[src/rtl/video_timing_gen.sv]
// 720p60 video timing and test-pattern source: active-high syncs and a registered RGB/sync/blank output stage.
// Video outputs are registered one cycle behind the h/v counters. Run/stop control lets the current frame finish cleanly.
module video_timing_gen #(
    parameter int H_ACTIVE = 1280,
    parameter int H_FP     = 110,
    parameter int H_SYNC   = 40,
    parameter int H_BP     = 220,
    parameter int V_ACTIVE = 720,
    parameter int V_FP     = 5,
    parameter int V_SYNC   = 5,
    parameter int V_BP     = 20
) (
    input  logic        clk,
    input  logic        rstn,
    input  logic        enable,
    input  logic [1:0]  pattern,
    output logic [7:0]  out_red,
    output logic [7:0]  out_green,
    output logic [7:0]  out_blue,
    output logic        out_hsync,
    output logic        out_vsync,
    output logic        out_blank,
    output logic        frame_start,
    output logic [15:0] frame_cnt,
    output logic        running
);

    localparam logic [10:0] H_ACT_END  = 11'(H_ACTIVE);
    localparam logic [10:0] H_SYNC_BEG = 11'(H_ACTIVE + H_FP);
    localparam logic [10:0] H_SYNC_END = 11'(H_ACTIVE + H_FP + H_SYNC);
    localparam logic [10:0] H_LAST     = 11'(H_ACTIVE + H_FP + H_SYNC + H_BP - 1);
    localparam logic [9:0]  V_ACT_END  = 10'(V_ACTIVE);
    localparam logic [9:0]  V_SYNC_BEG = 10'(V_ACTIVE + V_FP);
    localparam logic [9:0]  V_SYNC_END = 10'(V_ACTIVE + V_FP + V_SYNC);
    localparam logic [9:0]  V_LAST     = 10'(V_ACTIVE + V_FP + V_SYNC + V_BP - 1);

    typedef enum logic [1:0] {
        IDLE = 2'd0,
        RUN  = 2'd1,
        STOP = 2'd2
    } state_t;

    state_t      state;
    logic [10:0] h;
    logic [9:0]  v;
    logic [1:0]  pat_q;

    logic        first_px;
    logic        h_end;
    logic        v_end;
    logic        active;
    logic        hsync_nx;
    logic        vsync_nx;
    logic [1:0]  pat_sel;
    logic [15:0] cnt_nx;
    logic [2:0]  bar;
    logic [23:0] rgb_nx;

    // At the first pixel the new pattern and the incremented count take effect on that same output cycle
    always_comb begin
        first_px = (state == RUN) && (h == 11'd0) && (v == 10'd0);
        h_end    = (h == H_LAST);
        v_end    = (v == V_LAST);
        active   = (h < H_ACT_END) && (v < V_ACT_END);
        hsync_nx = (h >= H_SYNC_BEG) && (h < H_SYNC_END);
        vsync_nx = (v >= V_SYNC_BEG) && (v < V_SYNC_END);
        pat_sel  = first_px ? pattern : pat_q;
        cnt_nx   = first_px ? frame_cnt + 16'd1 : frame_cnt;

        if (h >= 11'd1120)      bar = 3'd7;
        else if (h >= 11'd960)  bar = 3'd6;
        else if (h >= 11'd800)  bar = 3'd5;
        else if (h >= 11'd640)  bar = 3'd4;
        else if (h >= 11'd480)  bar = 3'd3;
        else if (h >= 11'd320)  bar = 3'd2;
        else if (h >= 11'd160)  bar = 3'd1;
        else                    bar = 3'd0;

        rgb_nx = 24'h000000;
        if (active) begin
            case (pat_sel)
                2'd0:    rgb_nx = {{8{bar[2]}}, {8{bar[1]}}, {8{bar[0]}}};
                2'd1:    rgb_nx = {3{h[7:0]}};
                2'd2:    rgb_nx = {3{cnt_nx[7:0]}};
                default: rgb_nx = {24{h[6] ^ v[6]}};
            endcase
        end
    end

    always_ff @(posedge clk or negedge rstn) begin
        if (!rstn) begin
            state       <= IDLE;
            h           <= 11'd0;
            v           <= 10'd0;
            pat_q       <= 2'd0;
            out_red     <= 8'h00;
            out_green   <= 8'h00;
            out_blue    <= 8'h00;
            out_hsync   <= 1'b0;
            out_vsync   <= 1'b0;
            out_blank   <= 1'b1;
            frame_start <= 1'b0;
            frame_cnt   <= 16'd0;
            running     <= 1'b0;
        end else begin
            case (state)
                IDLE: begin
                    h           <= 11'd0;
                    v           <= 10'd0;
                    out_red     <= 8'h00;
                    out_green   <= 8'h00;
                    out_blue    <= 8'h00;
                    out_hsync   <= 1'b0;
                    out_vsync   <= 1'b0;
                    out_blank   <= 1'b1;
                    frame_start <= 1'b0;
                    frame_cnt   <= 16'd0;
                    running     <= enable;
                    if (enable) state <= RUN;
                end
                default: begin
                    h <= h_end ? 11'd0 : h + 11'd1;
                    if (h_end) v <= v_end ? 10'd0 : v + 10'd1;
                    {out_red, out_green, out_blue} <= rgb_nx;
                    out_hsync   <= hsync_nx;
                    out_vsync   <= vsync_nx;
                    out_blank   <= !active;
                    frame_start <= first_px;
                    frame_cnt   <= cnt_nx;
                    running     <= 1'b1;
                    if (first_px) pat_q <= pattern;
                    // STOP lets the frame run out and parks at the origin; re-enable resumes seamlessly
                    if (state == RUN) begin
                        if (!enable) state <= STOP;
                    end else if (enable) begin
                        state <= RUN;
                    end else if (h_end && v_end) begin
                        state   <= IDLE;
                        running <= 1'b0;
                    end
                end
            endcase
        end
    end

endmodule

[config.mk]
export PLATFORM = asap7
export DESIGN_NAME = video_timing_gen
export DESIGN_NICKNAME = d
export VERILOG_FILES = /design/src/rtl/video_timing_gen.sv
export SDC_FILE = /design/constraint.sdc
export NUM_CORES = 1
export LEC_CHECK = 0
export BUFFER_PORTS_ARGS = -buffer_cell BUFx2_ASAP7_75t_R
export CAP_MARGIN = 20
export CORE_MARGIN = 0.5
export CORE_UTILIZATION = 30
export CORNER = TC
export CTS_BUF_LIST = BUFx4_ASAP7_75t_R BUFx8_ASAP7_75t_R
export DETAILED_ROUTE_END_ITERATION = 10
export PLACE_DENSITY = 0.6
export RECOVER_POWER = 100
export SLEW_MARGIN = 20
export SYNTH_ARGS = -nofsm -noshare
export SYNTH_HDL_FRONTEND = slang
export SYNTH_SLANG_ARGS = --single-unit
[constraint.sdc]
# times in ps, capacitances in fF
create_clock -name clk -period 370 [get_ports clk]
set_input_delay 37 -clock clk [delete_from_list [all_inputs] [get_ports clk]]
set_output_delay 37 -clock clk [all_outputs]
set_load 1 [all_outputs]
[asap7_excerpts/config.mk]
# From asap7/config.mk (excerpt)
# The design's config.mk overrides what is set with ?=.
export DONT_USE_CELLS          = *x1p*_ASAP7* *xp*_ASAP7*
export DONT_USE_CELLS          += SDF* ICG*
export MIN_ROUTING_LAYER       ?= M2
export MIN_CLK_ROUTING_LAYER   ?= M4
export MAX_ROUTING_LAYER       ?= M7
[asap7_excerpts/tech.lef]
# From asap7/lef/asap7_tech_1x_201209.lef (excerpt)
LAYER M2
  TYPE ROUTING ;
  DIRECTION HORIZONTAL ;
  WIDTH 0.018 ;
  PITCH 0.045 0.036 ;
END M2
LAYER M3
  TYPE ROUTING ;
  DIRECTION VERTICAL ;
  PITCH 0.036 ;
  WIDTH 0.018 ;
END M3
LAYER M4
  TYPE ROUTING ;
  DIRECTION HORIZONTAL ;
  PITCH 0.048 ;
  WIDTH 0.024 ;
END M4
LAYER M5
  TYPE ROUTING ;
  DIRECTION VERTICAL ;
  PITCH 0.048 ;
  WIDTH 0.024 ;
END M5
LAYER M6
  TYPE ROUTING ;
  DIRECTION HORIZONTAL ;
  PITCH 0.064 ;
  WIDTH 0.032 ;
END M6
LAYER M7
  TYPE ROUTING ;
  DIRECTION VERTICAL ;
  PITCH 0.064 ;
  WIDTH 0.032 ;
  TYPE ROUTING ;
  DIRECTION VERTICAL ;
END M7
# From asap7/lef/asap7sc7p5t_28_R_1x_220121a.lef (excerpt)
SITE asap7sc7p5t
  CLASS CORE ;
  SIZE 0.054 BY 0.270 ;
END asap7sc7p5t
[asap7_excerpts/setRC.tcl]
# From asap7/setRC.tcl (excerpt)
# kohm/um and fF/um, for estimates until the routed wires are extracted.
set_layer_rc -layer M2 -resistance 4.62311E-02 -capacitance 1.84542E-01
set_layer_rc -layer M3 -resistance 3.63251E-02 -capacitance 1.53955E-01
set_layer_rc -layer M4 -resistance 2.03083E-02 -capacitance 1.89434E-01
set_layer_rc -layer M5 -resistance 1.93005E-02 -capacitance 1.71593E-01
set_layer_rc -layer M6 -resistance 1.18619E-02 -capacitance 1.76146E-01
set_layer_rc -layer M7 -resistance 1.25311E-02 -capacitance 1.47030E-01
set_wire_rc -signal -resistance 3.23151E-02 -capacitance 1.73323E-01
set_wire_rc -clock -resistance 5.13971E-02 -capacitance 1.44549E-01
[asap7_excerpts/cells.lib]
/* Parts of the Liberty data used for synthesis and timing (excerpt, values as in the source).
   Cells: for some kinds of gate, the type with the most instances after synthesis of run 1. Some
   cells of the worst setup path after layout of run 1 are included. Delay tables are given for some
   arcs of that path, cut to the rows and columns near its slews and loads. Further tables are
   examples, with their first few index points only. All files have the units and conditions of the
   first. Everything else is left out. */
/* asap7/lib/NLDM/asap7sc7p5t_AO_RVT_TT_nldm_211120.lib.gz */
library (asap7sc7p5t_AO_RVT_TT_nldm_211120) {
  delay_model : table_lookup;
  capacitive_load_unit (1,ff);
  leakage_power_unit : "1pW";
  time_unit : "1ps";
  voltage_unit : "1V";
  nom_temperature : 25;
  nom_voltage : 0.7;
  operating_conditions (PVT_0P7V_25C) {
    process : 1;
    temperature : 25;
    voltage : 0.7;
  }
  lu_table_template (delay_template_7x7_x1) {
    variable_1 : input_net_transition;
    variable_2 : total_output_net_capacitance;
  }
  cell (AO21x2_ASAP7_75t_R) {
    area : 0.10206;
    pin (Y) {
      direction : output;
      function : "(A1 * A2) + (B)";
      timing () {
        related_pin : "A2";
        timing_sense : positive_unate;
        timing_type : combinational;
        cell_rise (delay_template_7x7_x1) {
          index_1 ("5, 10, 20, 40");
          index_2 ("1.44, 2.88, 5.76");
          values ( \
            "20.2713, 23.9387, 30.2873", \
            "21.8529, 25.5125, 31.8689", \
            "24.8748, 28.5894, 34.9262", \
            "30.2295, 33.9394, 40.3208" \
          );
        }
      }
    }
    pin (A1) {
      direction : input;
      capacitance : 0.556339;
      rise_capacitance : 0.556339;
      fall_capacitance : 0.548766;
    }
    pin (A2) {
      direction : input;
      capacitance : 0.5718;
      rise_capacitance : 0.5718;
      fall_capacitance : 0.571398;
    }
    pin (B) {
      direction : input;
      capacitance : 0.572446;
      rise_capacitance : 0.565206;
      fall_capacitance : 0.572446;
    }
  }
}
/* asap7/lib/NLDM/asap7sc7p5t_INVBUF_RVT_TT_nldm_220122.lib.gz */
library (asap7sc7p5t_INVBUF_RVT_TT_nldm_211120) {
  lu_table_template (delay_template_7x7_x1) {
    variable_1 : input_net_transition;
    variable_2 : total_output_net_capacitance;
  }
  cell (BUFx2_ASAP7_75t_R) {
    area : 0.0729;
    pin (Y) {
      direction : output;
      function : "A";
      timing () {
        related_pin : "A";
        timing_sense : positive_unate;
        timing_type : combinational;
        cell_fall (delay_template_7x7_x1) {
          index_1 ("20, 40, 80");
          index_2 ("2.88, 5.76, 11.52");
          values ( \
            "26.8191, 32.0155, 41.7962", \
            "33.4216, 38.7057, 48.4234", \
            "42.5447, 48.1008, 57.9234" \
          );
        }
      }
    }
    pin (A) {
      direction : input;
      capacitance : 0.534279;
      rise_capacitance : 0.534279;
      fall_capacitance : 0.53423;
    }
  }
  cell (INVx1_ASAP7_75t_R) {
    area : 0.04374;
    leakage_power () {
      value : 51.1588;
    }
    pin (Y) {
      direction : output;
      function : "!A";
    }
    pin (A) {
      direction : input;
      capacitance : 0.619928;
      rise_capacitance : 0.619928;
      fall_capacitance : 0.619647;
    }
  }
}
/* asap7/lib/NLDM/asap7sc7p5t_OA_RVT_TT_nldm_211120.lib.gz */
library (asap7sc7p5t_OA_RVT_TT_nldm_211120) {
  power_lut_template (power_template_7x7_x1) {
    variable_1 : input_transition_time;
    variable_2 : total_output_net_capacitance;
  }
  cell (OA21x2_ASAP7_75t_R) {
    area : 0.10206;
    leakage_power () {
      value : 177.822;
    }
    pin (Y) {
      direction : output;
      function : "(A1 * B) + (A2 * B)";
      internal_power () {
        related_pin : "B";
        when : "(!A1 * A2)";
        rise_power (power_template_7x7_x1) {
          index_1 ("5, 10");
          index_2 ("1.44, 2.88, 5.76");
          values ( \
            "0.171632, 0.179926, 0.188341", \
            "0.167973, 0.176017, 0.184647" \
          );
        }
      }
    }
    pin (A1) {
      direction : input;
      capacitance : 0.554684;
      rise_capacitance : 0.547145;
      fall_capacitance : 0.554684;
    }
    pin (A2) {
      direction : input;
      capacitance : 0.584891;
      rise_capacitance : 0.583924;
      fall_capacitance : 0.584891;
    }
    pin (B) {
      direction : input;
      capacitance : 0.572654;
      rise_capacitance : 0.572654;
      fall_capacitance : 0.565111;
    }
  }
}
/* asap7/lib/NLDM/asap7sc7p5t_SEQ_RVT_TT_nldm_220123.lib */
library (asap7sc7p5t_SEQ_RVT_TT_nldm_220123) {
  lu_table_template (delay_template_7x7) {
    variable_1 : input_net_transition;
    variable_2 : total_output_net_capacitance;
  }
  power_lut_template (passive_power_template_7x1) {
    variable_1 : input_transition_time;
  }
  cell (DFFASRHQNx1_ASAP7_75t_R) {
    area : 0.37908;
    leakage_power () {
      value : 288.555;
    }
    pin (QN) {
      direction : output;
      function : "IQN";
      timing () {
        related_pin : "CLK";
        timing_sense : non_unate;
        timing_type : rising_edge;
        cell_rise (delay_template_7x7) {
          index_1 ("20, 40");
          index_2 ("2.88, 5.76");
          values ( \
            "70.0939, 84.197", \
            "75.668, 89.7751" \
          );
        }
      }
    }
    pin (CLK) {
      direction : input;
      capacitance : 0.462899;
      rise_capacitance : 0.462899;
      fall_capacitance : 0.461096;
      internal_power () {
        when : "(!D * !RESETN * !SETN * !QN)";
        rise_power (passive_power_template_7x1) {
          index_1 ("5, 10");
          values ( \
            "0.267014, 0.264108" \
          );
        }
      }
    }
    pin (D) {
      direction : input;
      capacitance : 0.561679;
      rise_capacitance : 0.561679;
      fall_capacitance : 0.558755;
    }
    pin (RESETN) {
      direction : input;
      capacitance : 0.73979;
      rise_capacitance : 0.73979;
      fall_capacitance : 0.737324;
    }
    pin (SETN) {
      direction : input;
      capacitance : 1.07945;
      rise_capacitance : 1.07724;
      fall_capacitance : 1.07945;
    }
    ff (IQN,IQNN) {
      clear : "!SETN";
      clocked_on : "CLK";
      next_state : "!D";
      preset : "!RESETN";
    }
  }
}
/* asap7/lib/NLDM/asap7sc7p5t_SIMPLE_RVT_TT_nldm_211120.lib.gz */
library (asap7sc7p5t_SIMPLE_RVT_TT_nldm_211120) {
  lu_table_template (delay_template_7x7_x1) {
    variable_1 : input_net_transition;
    variable_2 : total_output_net_capacitance;
  }
  cell (AND2x2_ASAP7_75t_R) {
    area : 0.08748;
    leakage_power () {
      value : 149.786;
    }
    pin (Y) {
      direction : output;
      function : "(A * B)";
    }
    pin (A) {
      direction : input;
      capacitance : 0.483326;
      rise_capacitance : 0.483326;
      fall_capacitance : 0.470103;
    }
    pin (B) {
      direction : input;
      capacitance : 0.526322;
      rise_capacitance : 0.526025;
      fall_capacitance : 0.526322;
    }
  }
  cell (AND5x2_ASAP7_75t_R) {
    area : 0.2916;
    pin (Y) {
      direction : output;
      function : "(A * B * C * D * E)";
      timing () {
        related_pin : "C";
        timing_sense : positive_unate;
        timing_type : combinational;
        cell_rise (delay_template_7x7_x1) {
          index_1 ("10, 20");
          index_2 ("5.76, 11.52, 23.04");
          values ( \
            "49.0335, 62.1607, 85.9195", \
            "51.1995, 64.3256, 88.0872" \
          );
        }
      }
    }
    pin (A) {
      direction : input;
      capacitance : 0.997415;
      rise_capacitance : 0.99156;
      fall_capacitance : 0.997415;
    }
    pin (B) {
      direction : input;
      capacitance : 0.948971;
      rise_capacitance : 0.948971;
      fall_capacitance : 0.914831;
    }
    pin (C) {
      direction : input;
      capacitance : 0.977818;
      rise_capacitance : 0.977818;
      fall_capacitance : 0.94302;
    }
    pin (D) {
      direction : input;
      capacitance : 0.947618;
      rise_capacitance : 0.947618;
      fall_capacitance : 0.90668;
    }
    pin (E) {
      direction : input;
      capacitance : 0.934934;
      rise_capacitance : 0.934934;
      fall_capacitance : 0.895598;
    }
  }
  cell (NAND2x1_ASAP7_75t_R) {
    area : 0.08748;
    leakage_power () {
      value : 91.2355;
    }
    pin (Y) {
      direction : output;
      function : "(!A) + (!B)";
    }
    pin (A) {
      direction : input;
      capacitance : 0.990183;
      rise_capacitance : 0.990183;
      fall_capacitance : 0.953971;
    }
    pin (B) {
      direction : input;
      capacitance : 0.990331;
      rise_capacitance : 0.988843;
      fall_capacitance : 0.990331;
    }
  }
  cell (NAND2x2_ASAP7_75t_R) {
    area : 0.1458;
    pin (Y) {
      direction : output;
      function : "(!A) + (!B)";
      timing () {
        related_pin : "B";
        timing_sense : negative_unate;
        timing_type : combinational;
        cell_fall (delay_template_7x7_x1) {
          index_1 ("40, 80");
          index_2 ("2.88, 5.76, 11.52");
          values ( \
            "17.0663, 23.338, 32.9277", \
            "21.5632, 30.1308, 43.3229" \
          );
        }
      }
    }
    pin (A) {
      direction : input;
      capacitance : 1.92205;
      rise_capacitance : 1.92205;
      fall_capacitance : 1.84754;
    }
    pin (B) {
      direction : input;
      capacitance : 2.03952;
      rise_capacitance : 2.03814;
      fall_capacitance : 2.03952;
    }
  }
  cell (NOR2x1_ASAP7_75t_R) {
    area : 0.08748;
    pin (Y) {
      direction : output;
      function : "(!A * !B)";
      timing () {
        related_pin : "A";
        timing_sense : negative_unate;
        timing_type : combinational;
        cell_rise (delay_template_7x7_x1) {
          index_1 ("20, 40");
          index_2 ("0.72, 1.44");
          values ( \
            "13.4771, 16.6966", \
            "16.7342, 20.6124" \
          );
        }
      }
    }
    pin (A) {
      direction : input;
      capacitance : 1.00136;
      rise_capacitance : 0.963743;
      fall_capacitance : 1.00136;
    }
    pin (B) {
      direction : input;
      capacitance : 1.01718;
      rise_capacitance : 1.01718;
      fall_capacitance : 1.01471;
    }
  }
  cell (OR5x1_ASAP7_75t_R) {
    area : 0.11664;
    pin (Y) {
      direction : output;
      function : "(A) + (B) + (C) + (D) + (E)";
      timing () {
        related_pin : "C";
        timing_sense : positive_unate;
        timing_type : combinational;
        cell_fall (delay_template_7x7_x1) {
          index_1 ("20, 40");
          index_2 ("0.72, 1.44, 2.88");
          values ( \
            "46.1618, 50.6988, 57.9767", \
            "50.0224, 54.5835, 61.8386" \
          );
        }
      }
    }
    pin (A) {
      direction : input;
      capacitance : 0.516661;
      rise_capacitance : 0.516661;
      fall_capacitance : 0.515297;
    }
    pin (B) {
      direction : input;
      capacitance : 0.469667;
      rise_capacitance : 0.458156;
      fall_capacitance : 0.469667;
    }
    pin (C) {
      direction : input;
      capacitance : 0.468006;
      rise_capacitance : 0.456165;
      fall_capacitance : 0.468006;
    }
    pin (D) {
      direction : input;
      capacitance : 0.468636;
      rise_capacitance : 0.457041;
      fall_capacitance : 0.468636;
    }
    pin (E) {
      direction : input;
      capacitance : 0.505944;
      rise_capacitance : 0.493509;
      fall_capacitance : 0.505944;
    }
  }
}
* The excerpt's cells in the synthesized netlist of run 1
** Instances and area
- INVx1 :: count 72, area of all instances 3.149 µm²
- DFFASRHQNx1 :: count 70, area of all instances 26.536 µm²
- OA21x2 :: count 32, area of all instances 3.266 µm²
- AND2x2 :: count 24, area of all instances 2.100 µm²
- NAND2x1 :: count 16, area of all instances 1.400 µm²
- NOR2x1 :: count 10, area of all instances 0.875 µm²
- BUFx2 :: count 8, area of all instances 0.583 µm²
- AO21x2 :: count 5, area of all instances 0.510 µm²
- OR5x1 :: count 3, area of all instances 0.350 µm²
- AND5x2 :: count 1, area of all instances 0.292 µm²
- NAND2x2 :: count 1, area of all instances 0.146 µm²
- types not in the excerpt (28) :: count 143, area of all instances 15.819 µm²
- all cells :: count 385, area of all instances 55.025 µm²

* Cell delays on the worst setup path of the routed design of run 1
Extracted parasitics: loads include the wires, and delays are computed at the effective capacitance, not at the whole load.
** Launch
- Kind :: register -> register
- Clock arrival at the launching flip-flop :: 62.7 ps
** Arcs
- DFFASRHQNx1 :: arc CLK to QN, edge in and out rise to rise, wire delay to the input 0.0 ps, input transition 21.2 ps, fanout 7, load capacitance 5.25 fF, arc delay 81.9 ps
- AND3x1 :: arc B to Y, edge in and out rise to rise, wire delay to the input 0.3 ps, input transition 60.9 ps, fanout 1, load capacitance 1.04 fF, arc delay 35.0 ps
- AND5x2 :: arc C to Y, edge in and out rise to rise, wire delay to the input 0.1 ps, input transition 16.4 ps, fanout 12, load capacitance 9.00 fF, arc delay 57.3 ps
- NAND2x2 :: arc B to Y, edge in and out rise to fall, wire delay to the input 1.0 ps, input transition 51.9 ps, fanout 9, load capacitance 6.01 fF, arc delay 25.7 ps
- OR5x1 :: arc C to Y, edge in and out fall to fall, wire delay to the input 0.4 ps, input transition 31.8 ps, fanout 2, load capacitance 1.53 fF, arc delay 53.4 ps
- BUFx2 :: arc A to Y, edge in and out fall to fall, wire delay to the input 0.2 ps, input transition 22.8 ps, fanout 5, load capacitance 5.58 fF, arc delay 32.3 ps
- NOR2x1 :: arc A to Y, edge in and out fall to rise, wire delay to the input 0.4 ps, input transition 24.5 ps, fanout 1, load capacitance 0.73 fF, arc delay 14.3 ps
- AO21x2 :: arc A2 to Y, edge in and out rise to rise, wire delay to the input 0.1 ps, input transition 17.4 ps, fanout 1, load capacitance 0.59 fF, arc delay 21.9 ps
** End of the path
- Data arrival time :: 386.9 ps
- Required time :: 415.0 ps
- Setup slack :: 28.1 ps

==> results of run 1 <==
## synthesized netlist by cell type (all sizes together), types with 10 or more instances
library cell	count
AND2	24
AND3	24
AO21	20
BUF	16
DFFASRHQN	70
INV	72
NAND2	17
NOR2	10
OA21	32
OR2	14
OR3	12
OR4	10
XNOR2	12
## power groups by stage
stage,clock network (mW),registers (mW),logic [mW]
2_1_floorplan,0,0.191,0.111
3_3_place_gp,0,0.196,0.132
3_5_place_dp,0,0.197,0.132
4_1_cts,0.152,0.192,0.133
5_1_grt,0.158,0.194,0.137
6_report,0.148,0.192,0.130
## cells by family (layout without fill, tap and decap cells)
kind of cell,Yosys count,count (layout),synth area share [%]
and+or+nand+nor,130,130,22.5
xor gates and xnor gates,16,16,4.72
AOI/OAI and AO/OA,79,79,15.6
adders and majority gates,1,1,0.238
DFF,70,70,48.2
other,1,70,0.0795
buffers and inverters,88,159,8.64
## final timing paths
| kind | end | slack, ps | depth (start not counted) |
|---|---|---|---|
| max | frame_cnt[13] | 28 | 7 |
| min | out_blue[0] | 4 | 1 |
| max reg2reg | frame_cnt[13] | 28 | 7 |
| min reg2reg | v[7] | 74 | 1 |
| max in group asynchronous | h[9] | 226 | 2 |
| min in group clk | state[0] | 12 | 3 |
## metal layers
layer / part of all wire (%) / track usage [%] / vias up
M6: 0 / 0 / 0
M5: 2.4 / 1.99 / 0
M2: 39 / 13.7 / 2181
M3: 50 / 12.3 / 183
M4: 8.2 / 2.37 / 28
M1: - / - / 1475
M7: 0 / 0 / -
## timing repair
action | 4_1_cts | 5_1_grt
hold buffers | 3 | 0
setup endpoints to repair | 0 | 0
endpoints found under the hold margin | 5 | 0
## layout make-up
| cell class | instances | area (sq um) |
|---|---|---|
| clock buffer | 13 | 1.55 |
| sequential | 70 | 26.5 |
| tie | 70 | 3.06 |
| timing repair buffer | 73 | 5.53 |
| multi-input combinational | 226 | 23.6 |
| fill | 897 | 116 |
| inverter | 72 | 3.15 |
| clock inverter | 1 | 0.0583 |
| tap | 100 | 2.92 |
## sequential cells by signal (all words and copies together), names as in the netlist
| register | flops |
|---|---|
| frame_cnt | 16 |
| frame_start | 1 |
| h | 11 |
| out_blank | 1 |
| out_blue | 8 |
| out_green | 8 |
| out_hsync | 1 |
| out_red | 8 |
| out_vsync | 1 |
| pat_q | 2 |
| running | 1 |
| state | 2 |
| v | 10 |
## stage by stage
| step | hold WS (ps) | cell area, sq um |
|---|---|---|
| 6_report | 3.59 | 66.4 |
| 5_1_grt | 3.71 | 66.4 |
| 4_1_cts | 3.46 | 66.6 |
| 3_5_place_dp | 63.6 | 64.8 |
| 3_3_place_gp | 63.0 | 64.8 |
| 2_1_floorplan | 10.3 | 58.0 |
## placed cells by master, fill, tap and decap left out, drive strengths merged, types with 14 or more instances in the layout
cell,n
NAND2,17
INV,73
BUF,86
OA21,32
TIEHI,70
DFFASRHQN,70
AND2,24
AO21,20
AND3,24
OR2,14
## critical path, delay by kind of cell, from the launching register on
family | cells | cell delay [ps]
AND/OR/NAND/NOR | 5 | 186
flip-flops | 1 | 82
AO/OA/AOI/OAI | 1 | 22
buffers and inverters | 1 | 32
==> flow_metrics.tcl, run 1 <==
set metrics [dict create \
    ys_ff_latch 70 \
    synth_top_area_share_pct 48.2 \
    num_antenna_cells 0 \
    wire_per_inst_um 1.64 \
    grt_use_total_pct 6.22 \
    drc 0 \
    ir_drop_uv 2250 \
    grt_pass1_vias 3663 \
    period_needed_ps 342 \
    cts_buffers 9 \
    swShare_pct 33.6 \
    fin_skew_ps 3.70 \
    seq_power_share_pct 40.9 \
    period_share_pct 92.4 \
    m2_length_um 398 \
    seq_area_frac_synth_pct 48.2 \
    worstSetupStartpointType "flip-flop" \
    rsz0062_at_grt "no" \
    wl_m4_um 84 \
    setup_ws_ps 28.1 \
    fmax_ghz 2.92 \
    crit_path_end_kind "flip-flop" \
    post-cts-setup-buffer-count 0 \
    io_buffers 49 \
    postLayoutCoreUtil_pct 36.4 \
    intPower_mw 0.312 \
    die_area_sq_um 211 \
    die_w_um 14.5 \
    slew_viol_final 0 \
    cp_data_arrival_time_ps 387 \
    crit_chain "AND3x1, AND5x2, NAND2x2, OR5x1, BUFx2, NOR2x1, AO21x2" \
    drtIter0Drc 105 \
    power_leakage_nw 52.6 \
    routed_via_density 6.19 \
    pwr-share-comb_pct 27.6 \
    grt_max_degree 39 \
    initial_core_util_pct 30.2 \
    worstSetupPathType "flip-flop to flip-flop" \
    crit_start "h[2]" \
    path_max_fanout 12 \
    stdcell_count 625 \
    synth_cells 385 \
    wl_m3_um 518 \
    cts-root-buf "BUFx4" \
    gr-total-overflow 0 \
    nets 527 \
    row_count 50 \
    clock_sinks 70 \
    cellPowerDensity_mw_per_mm2 7080 \
    timing.rr.start "h[2]" \
    dieHeight_um 14.5 \
    power.switching_mw 0.158 \
    coreArea_sq_um 182 \
    pin_count 50 \
    setup_tns_ps 0 \
    syn_to_final_growth_pct 20.7 \
    vias 3867 \
    grt_pass1_wl_um 1690 \
    holdCritPathClass "input port to asynchronous set/reset pin" \
    hold_viol 0 \
    yosysTopAreaCell "DFFASRHQNx1" \
    gp_congestion 0.544 \
    hpwl_um 783 \
    clk_pin_slew_ps 21 \
    drt-pass1-iter-count 3 \
    ant_nets 0 \
    wl_um 1030 \
    cp_slowest_stage_delay_ps 82 \
    drv_cap 0 \
    tightest_slew_ps 168 \
    async_flop_share_pct 100 \
    status "complete, no violations" \
    dp_cells 608 \
    cts.htree.levels 3 \
    place_ws_ps 35.8 \
    syn-cell-area_sq_um 55.0 \
    finalSetupViolations 0 \
    slowest_stage "DFFASRHQNx1" \
    cts_resized 0 \
    power_frac_clock_pct 31.5 \
    clkLatencyLatePin_ps 63 \
    relSlewSlack_pct 47.6 \
    cp.required_ps 415 \
    p_total_mw 0.470 \
    syn_avg_cell_area_sq_um 0.143 \
    netlist_top_cells_area "DFFASRHQNx1 (48%), OA21x2 (5.9%), INVx1 (5.7%)" \
    synth-main-ff-cell "DFFASRHQNx1" \
    yosysWarnings 1 \
    clk_path_buf_depth 2 \
    cts_tree "built" \
    ys_types 39 \
    drive_above_1_share_pct 35.4 \
]
(Power assumes the default switching activity.)
==> run 2, diff against run 1 <==
- CORE_UTILIZATION: 30 -> 40
- GPL_ROUTABILITY_DRIVEN: not set -> 0
- PLACE_DENSITY: 0.6 -> 0.71
==> flow_metrics.tcl, run 2 (synthesis gave the netlist of run 1 again) <==
set metrics [dict create \
    seq_area_sq_um 26.5 \
    drv_cap 0 \
    fmax_ghz 2.90 \
    hpwl_um 746 \
    dp_cells 592 \
    routed_via_density 6.28 \
    p_total_mw 0.467 \
    place_area_sq_um 64.2 \
    rsz0062_at_grt "no" \
    cts_buffers 9 \
    fin_skew_ps 3.50 \
    drive_above_1_share_pct 35.7 \
    slew_viol_final 0 \
    grt_pass1_wl_um 1680 \
    die_w_um 12.7 \
    multi_input_area_sq_um 23.6 \
    finalSetupViolations 0 \
    cts_resized 0 \
    largest_register_ffs 16 \
    hold_viol 0 \
    pin_count 50 \
    pwr-share-comb_pct 28.0 \
    initial_core_util_pct 40.6 \
    final_cell_mix "INVx1 (72), DFFASRHQNx1 (70), TIEHIx1 (70), BUFx2 (58), OA21x2 (32)" \
    power.switching_mw 0.161 \
    num_antenna_cells 0 \
    crit_chain "AND3x1, AND5x2, NAND2x2, OR5x1, BUFx2, NOR2x1, AO21x2" \
    cts_tree "built" \
    intPower_mw 0.306 \
    cts-root-buf "BUFx4" \
    io_buffers 49 \
    status "complete, no violations" \
    setup_tns_ps 0 \
    clkLatencyLatePin_ps 62 \
    clock_sinks 70 \
    coreArea_sq_um 135 \
    dieHeight_um 12.7 \
    worstSetupStartpointType "flip-flop" \
    reg.largest.list "frame_cnt: 16 flops, h: 11 flops, v: 10 flops" \
    swShare_pct 34.5 \
    gr-total-overflow 0 \
    grt_pass1_vias 3625 \
    clk_pin_slew_ps 22 \
    cp.required_ps 415 \
    grt_use_total_pct 8.03 \
    wl_um 993 \
    syn_to_final_growth_pct 19.8 \
    tightest_slew_ps 164 \
    ir_drop_uv 2190 \
    drc 0 \
    nets 526 \
    stdcell_count 612 \
    ant_nets 0 \
    seq_power_share_pct 41.0 \
    crit_path_end_kind "flip-flop" \
    cp_slowest_stage_delay_ps 82 \
    vias 3842 \
    path_max_fanout 12 \
    power_frac_clock_pct 30.9 \
    period_needed_ps 345 \
    fillers 701 \
    regMostFlops "frame_cnt" \
    power_leakage_nw 52.4 \
    row_count 43 \
    cts.htree.levels 3 \
    cp_data_arrival_time_ps 390 \
    clk_path_buf_depth 2 \
    holdCritPathClass "input port to flip-flop" \
    drtIter0Drc 69 \
    mostFrequentLayoutCell "INVx1" \
    stdcell_area_sq_um 65.9 \
    wire_per_inst_um 1.62 \
    drt-pass1-iter-count 4 \
    die_area_sq_um 162 \
    relSlewSlack_pct 48.7 \
    grt_max_degree 38 \
    slowest_stage "DFFASRHQNx1" \
    period_share_pct 93.2 \
    cellPowerDensity_mw_per_mm2 7090 \
    worstSetupPathType "flip-flop to flip-flop" \
]
==> run 2: path summary, 6_finish.rpt <==
check	start	endpoint	slack (ps)	depth (start not counted)
hold / removal	enable	state[0]	11	3
setup / recovery	h[2]	frame_cnt[13]	25	7
min in group asynchronous	rstn	out_hsync	12	2
setup reg to reg	h[2]	frame_cnt[13]	25	7
hold reg to reg	v[7]	v[7]	73	1
max in group asynchronous	rstn	frame_cnt[15]	224	3
==> run 2: final cells by class <==
class                           count  area share, %
Sequential cell                    70           40.2
Multi-Input combinational cell    226           35.8
Timing Repair Buffer               72           8.27
Inverter                           72           4.78
Tie cell                           70           4.64
Tap cell                           86           3.80
Clock buffer                       12           2.08
Clock inverter                      4          0.376
==> run 2: worst max-delay path, delay by kind of cell (launching register included) <==
kind            cells  cell delay, ps
simple gates        5             189
buf+inv             1              32
flops               1              82
compound gates      1              22
==> run 2: routing by layer <==
metal,GRT usage [%],vias up,wire length [um]
M1,-,1475,-
M2,18.0,2138,376
M3,16.0,201,504
M4,2.83,28,85
M5,2.52,0,26
M6,0,0,0
M7,0,-,0
==> run 2: power groups by stage <==
stage	Clock (mW)	Sequential [mW]	Combinational, mW
after floorplan	0	0.191	0.111
after global placement	0	0.196	0.131
after detailed placement	0	0.196	0.132
after CTS	0.149	0.192	0.133
after global routing	0.155	0.194	0.138
final	0.145	0.192	0.131
==> run 2: timing repair <==
action / CTS / global route
setup buffers: 0 / 0
hold endpoints to repair: 8 / 0
hold buffers: 4 / 0
==> run 2: per-stage QoR <==
step | hold WS, ps | util, % | worst slack (ps)
global route | 6.45 | 48.7 | 14.8
CTS | 8.06 | 48.8 | 31.1
floorplan | 10.3 | - | 44.1
finish | 10.9 | 48.7 | 25.2
detailed placement | 63.0 | 47.4 | 33.6
global placement | 62.3 | 47.4 | 40.6
==> run 3, diff against run 2 <==
- MAX_ROUTING_LAYER: not set -> M5
==> flow_metrics.tcl, run 3 (synthesis gave the netlist of run 1 again) <==
set metrics [dict create \
    row_count 43 \
    finalSetupViolations 0 \
    p_total_mw 0.471 \
    clk_pin_slew_ps 22 \
    cts-root-buf "BUFx4" \
    die_area_sq_um 162 \
    swShare_pct 35.4 \
    drc 0 \
    final_cell_mix "INVx1 (72), DFFASRHQNx1 (70), TIEHIx1 (70), BUFx2 (58), OA21x2 (32)" \
    postLayoutCoreUtil_pct 48.7 \
    rsz0062_at_grt "no" \
    gr-total-overflow 0 \
    pwr-share-comb_pct 28.0 \
    nets 526 \
    coreArea_sq_um 135 \
    tightest_slew_ps 163 \
    place_area_sq_um 64.2 \
    routed.top_layer "M5" \
    setup_ws_ps 26.5 \
    drive_above_1_share_pct 35.7 \
    syn_to_final_growth_pct 19.9 \
    cp.required_ps 429 \
    wl_m3_um 528 \
    mostFrequentLayoutCell "INVx1" \
    m2_length_um 377 \
    dp_cells 592 \
    wl_m4_um 78 \
    intPower_mw 0.304 \
    regToRegEndpoint "frame_cnt[11]" \
    cts.htree.levels 3 \
    relSlewSlack_pct 49.0 \
    fin_skew_ps 4.13 \
    drv_cap 0 \
    power.switching_mw 0.167 \
    dieHeight_um 12.7 \
    vias 3790 \
    clk_path_buf_depth 2 \
    power_frac_clock_pct 31.4 \
    hold_viol 0 \
    num_antenna_cells 0 \
    wire_per_inst_um 1.64 \
    clock_sinks 70 \
    rrSetupSlack_ps 26 \
    wl_um 1000 \
    pin_count 50 \
    fmax_ghz 2.91 \
    path_max_fanout 12 \
    seq_power_share_pct 40.6 \
    stdcell_area_sq_um 66.0 \
    worstSetupPathType "flip-flop to flip-flop" \
    die_w_um 12.7 \
    period_share_pct 92.8 \
    reg.largest.list "frame_cnt: 16 flops, h: 11 flops, v: 10 flops" \
    holdCritPathClass "input port to asynchronous set/reset pin" \
    cts_resized 0 \
    post-cts-setup-buffer-count 0 \
    period_needed_ps 344 \
    clkLatencyLatePin_ps 64 \
    cts_buffers 9 \
    cellPowerDensity_mw_per_mm2 7140 \
    stdcell_count 612 \
    power_leakage_nw 52.5 \
    hold_slack_ps 7.82 \
    drt-pass1-iter-count 4 \
    r2r_cells 6 \
    cts_tree "built" \
    drtIter0Drc 97 \
    grt_pass1_wl_um 1660 \
    ir_drop_uv 2360 \
    crit_path_end_kind "flip-flop" \
    timing.rr.start "h[0]" \
    cp_data_arrival_time_ps 402 \
    fillers 690 \
    grt_pass1_vias 3663 \
    io_buffers 49 \
    largest_register_ffs 16 \
    slew_viol_final 0 \
    hpwl_um 756 \
    routed_via_density 6.19 \
    regMostFlops "frame_cnt" \
    ant_nets 0 \
    setup_tns_ps 0 \
    place_ws_ps 33.2 \
    ctsHoldBuffers 4 \
    grt_use_total_pct 10.3 \
    initial_core_util_pct 40.6 \
    grt_max_degree 38 \
    worstSetupStartpointType "flip-flop" \
    status "complete, no violations" \
]
-- run 3: cell count changes in the layout (fill, tap and decap cells not counted) --
| cell | change |
|---|---|
| BUFx4 | -1 |
| INVx3 | +1 |
| INVx2 | -2 |
| INVx4 | +1 |
| INVx5 | +1 |
-- run 3: worst max-delay path by stage --
stage / endpoint / cells past startpoint / start / slack, ps
floorplan: v[2] / 7 / h[4] / 44
global placement: frame_cnt[11] / 6 / h[2] / 41
detailed placement: frame_cnt[11] / 6 / h[2] / 33
CTS: frame_cnt[11] / 6 / h[5] / 31
global route: frame_cnt[13] / 7 / h[2] / 19
finish: frame_cnt[11] / 6 / h[0] / 26
-- run 3: worst max-delay path: stages (launching register included) --
cell	delay, ps
DFFASRHQNx1	84
AND2x2	33
AND5x2	58
NAND2x2	26
OR5x2	69
OA211x2	39
AO21x2	26
-- run 3: cell type report --
type	instances	area, sq um	share of cell area [%]
Tie cell	70	3.06	4.64
Inverter	72	3.15	4.77
Timing Repair Buffer	72	5.45	8.26
Multi-Input combinational cell	226	23.6	35.8
Sequential cell	70	26.5	40.2
Clock buffer	11	1.27	1.92
Clock inverter	5	0.394	0.597
Tap cell	86	2.51	3.80
-- run 3: layer usage --
layer,GRT usage [%],vias to the layer above
M3,16.8,182
M2,17.0,2108
M6,-,0
M4,3.00,25
M5,1.93,0
M1,-,1475
M7,-,-
-- run 3: power groups by stage --
stage               sequential (mW)  combinational (mW)  clock [mW]
global placement              0.195               0.132           0
detailed placement            0.196               0.133           0
finish                        0.191               0.132       0.148
CTS                           0.191               0.134       0.152
floorplan                     0.191               0.111           0
global route                  0.193               0.138       0.159
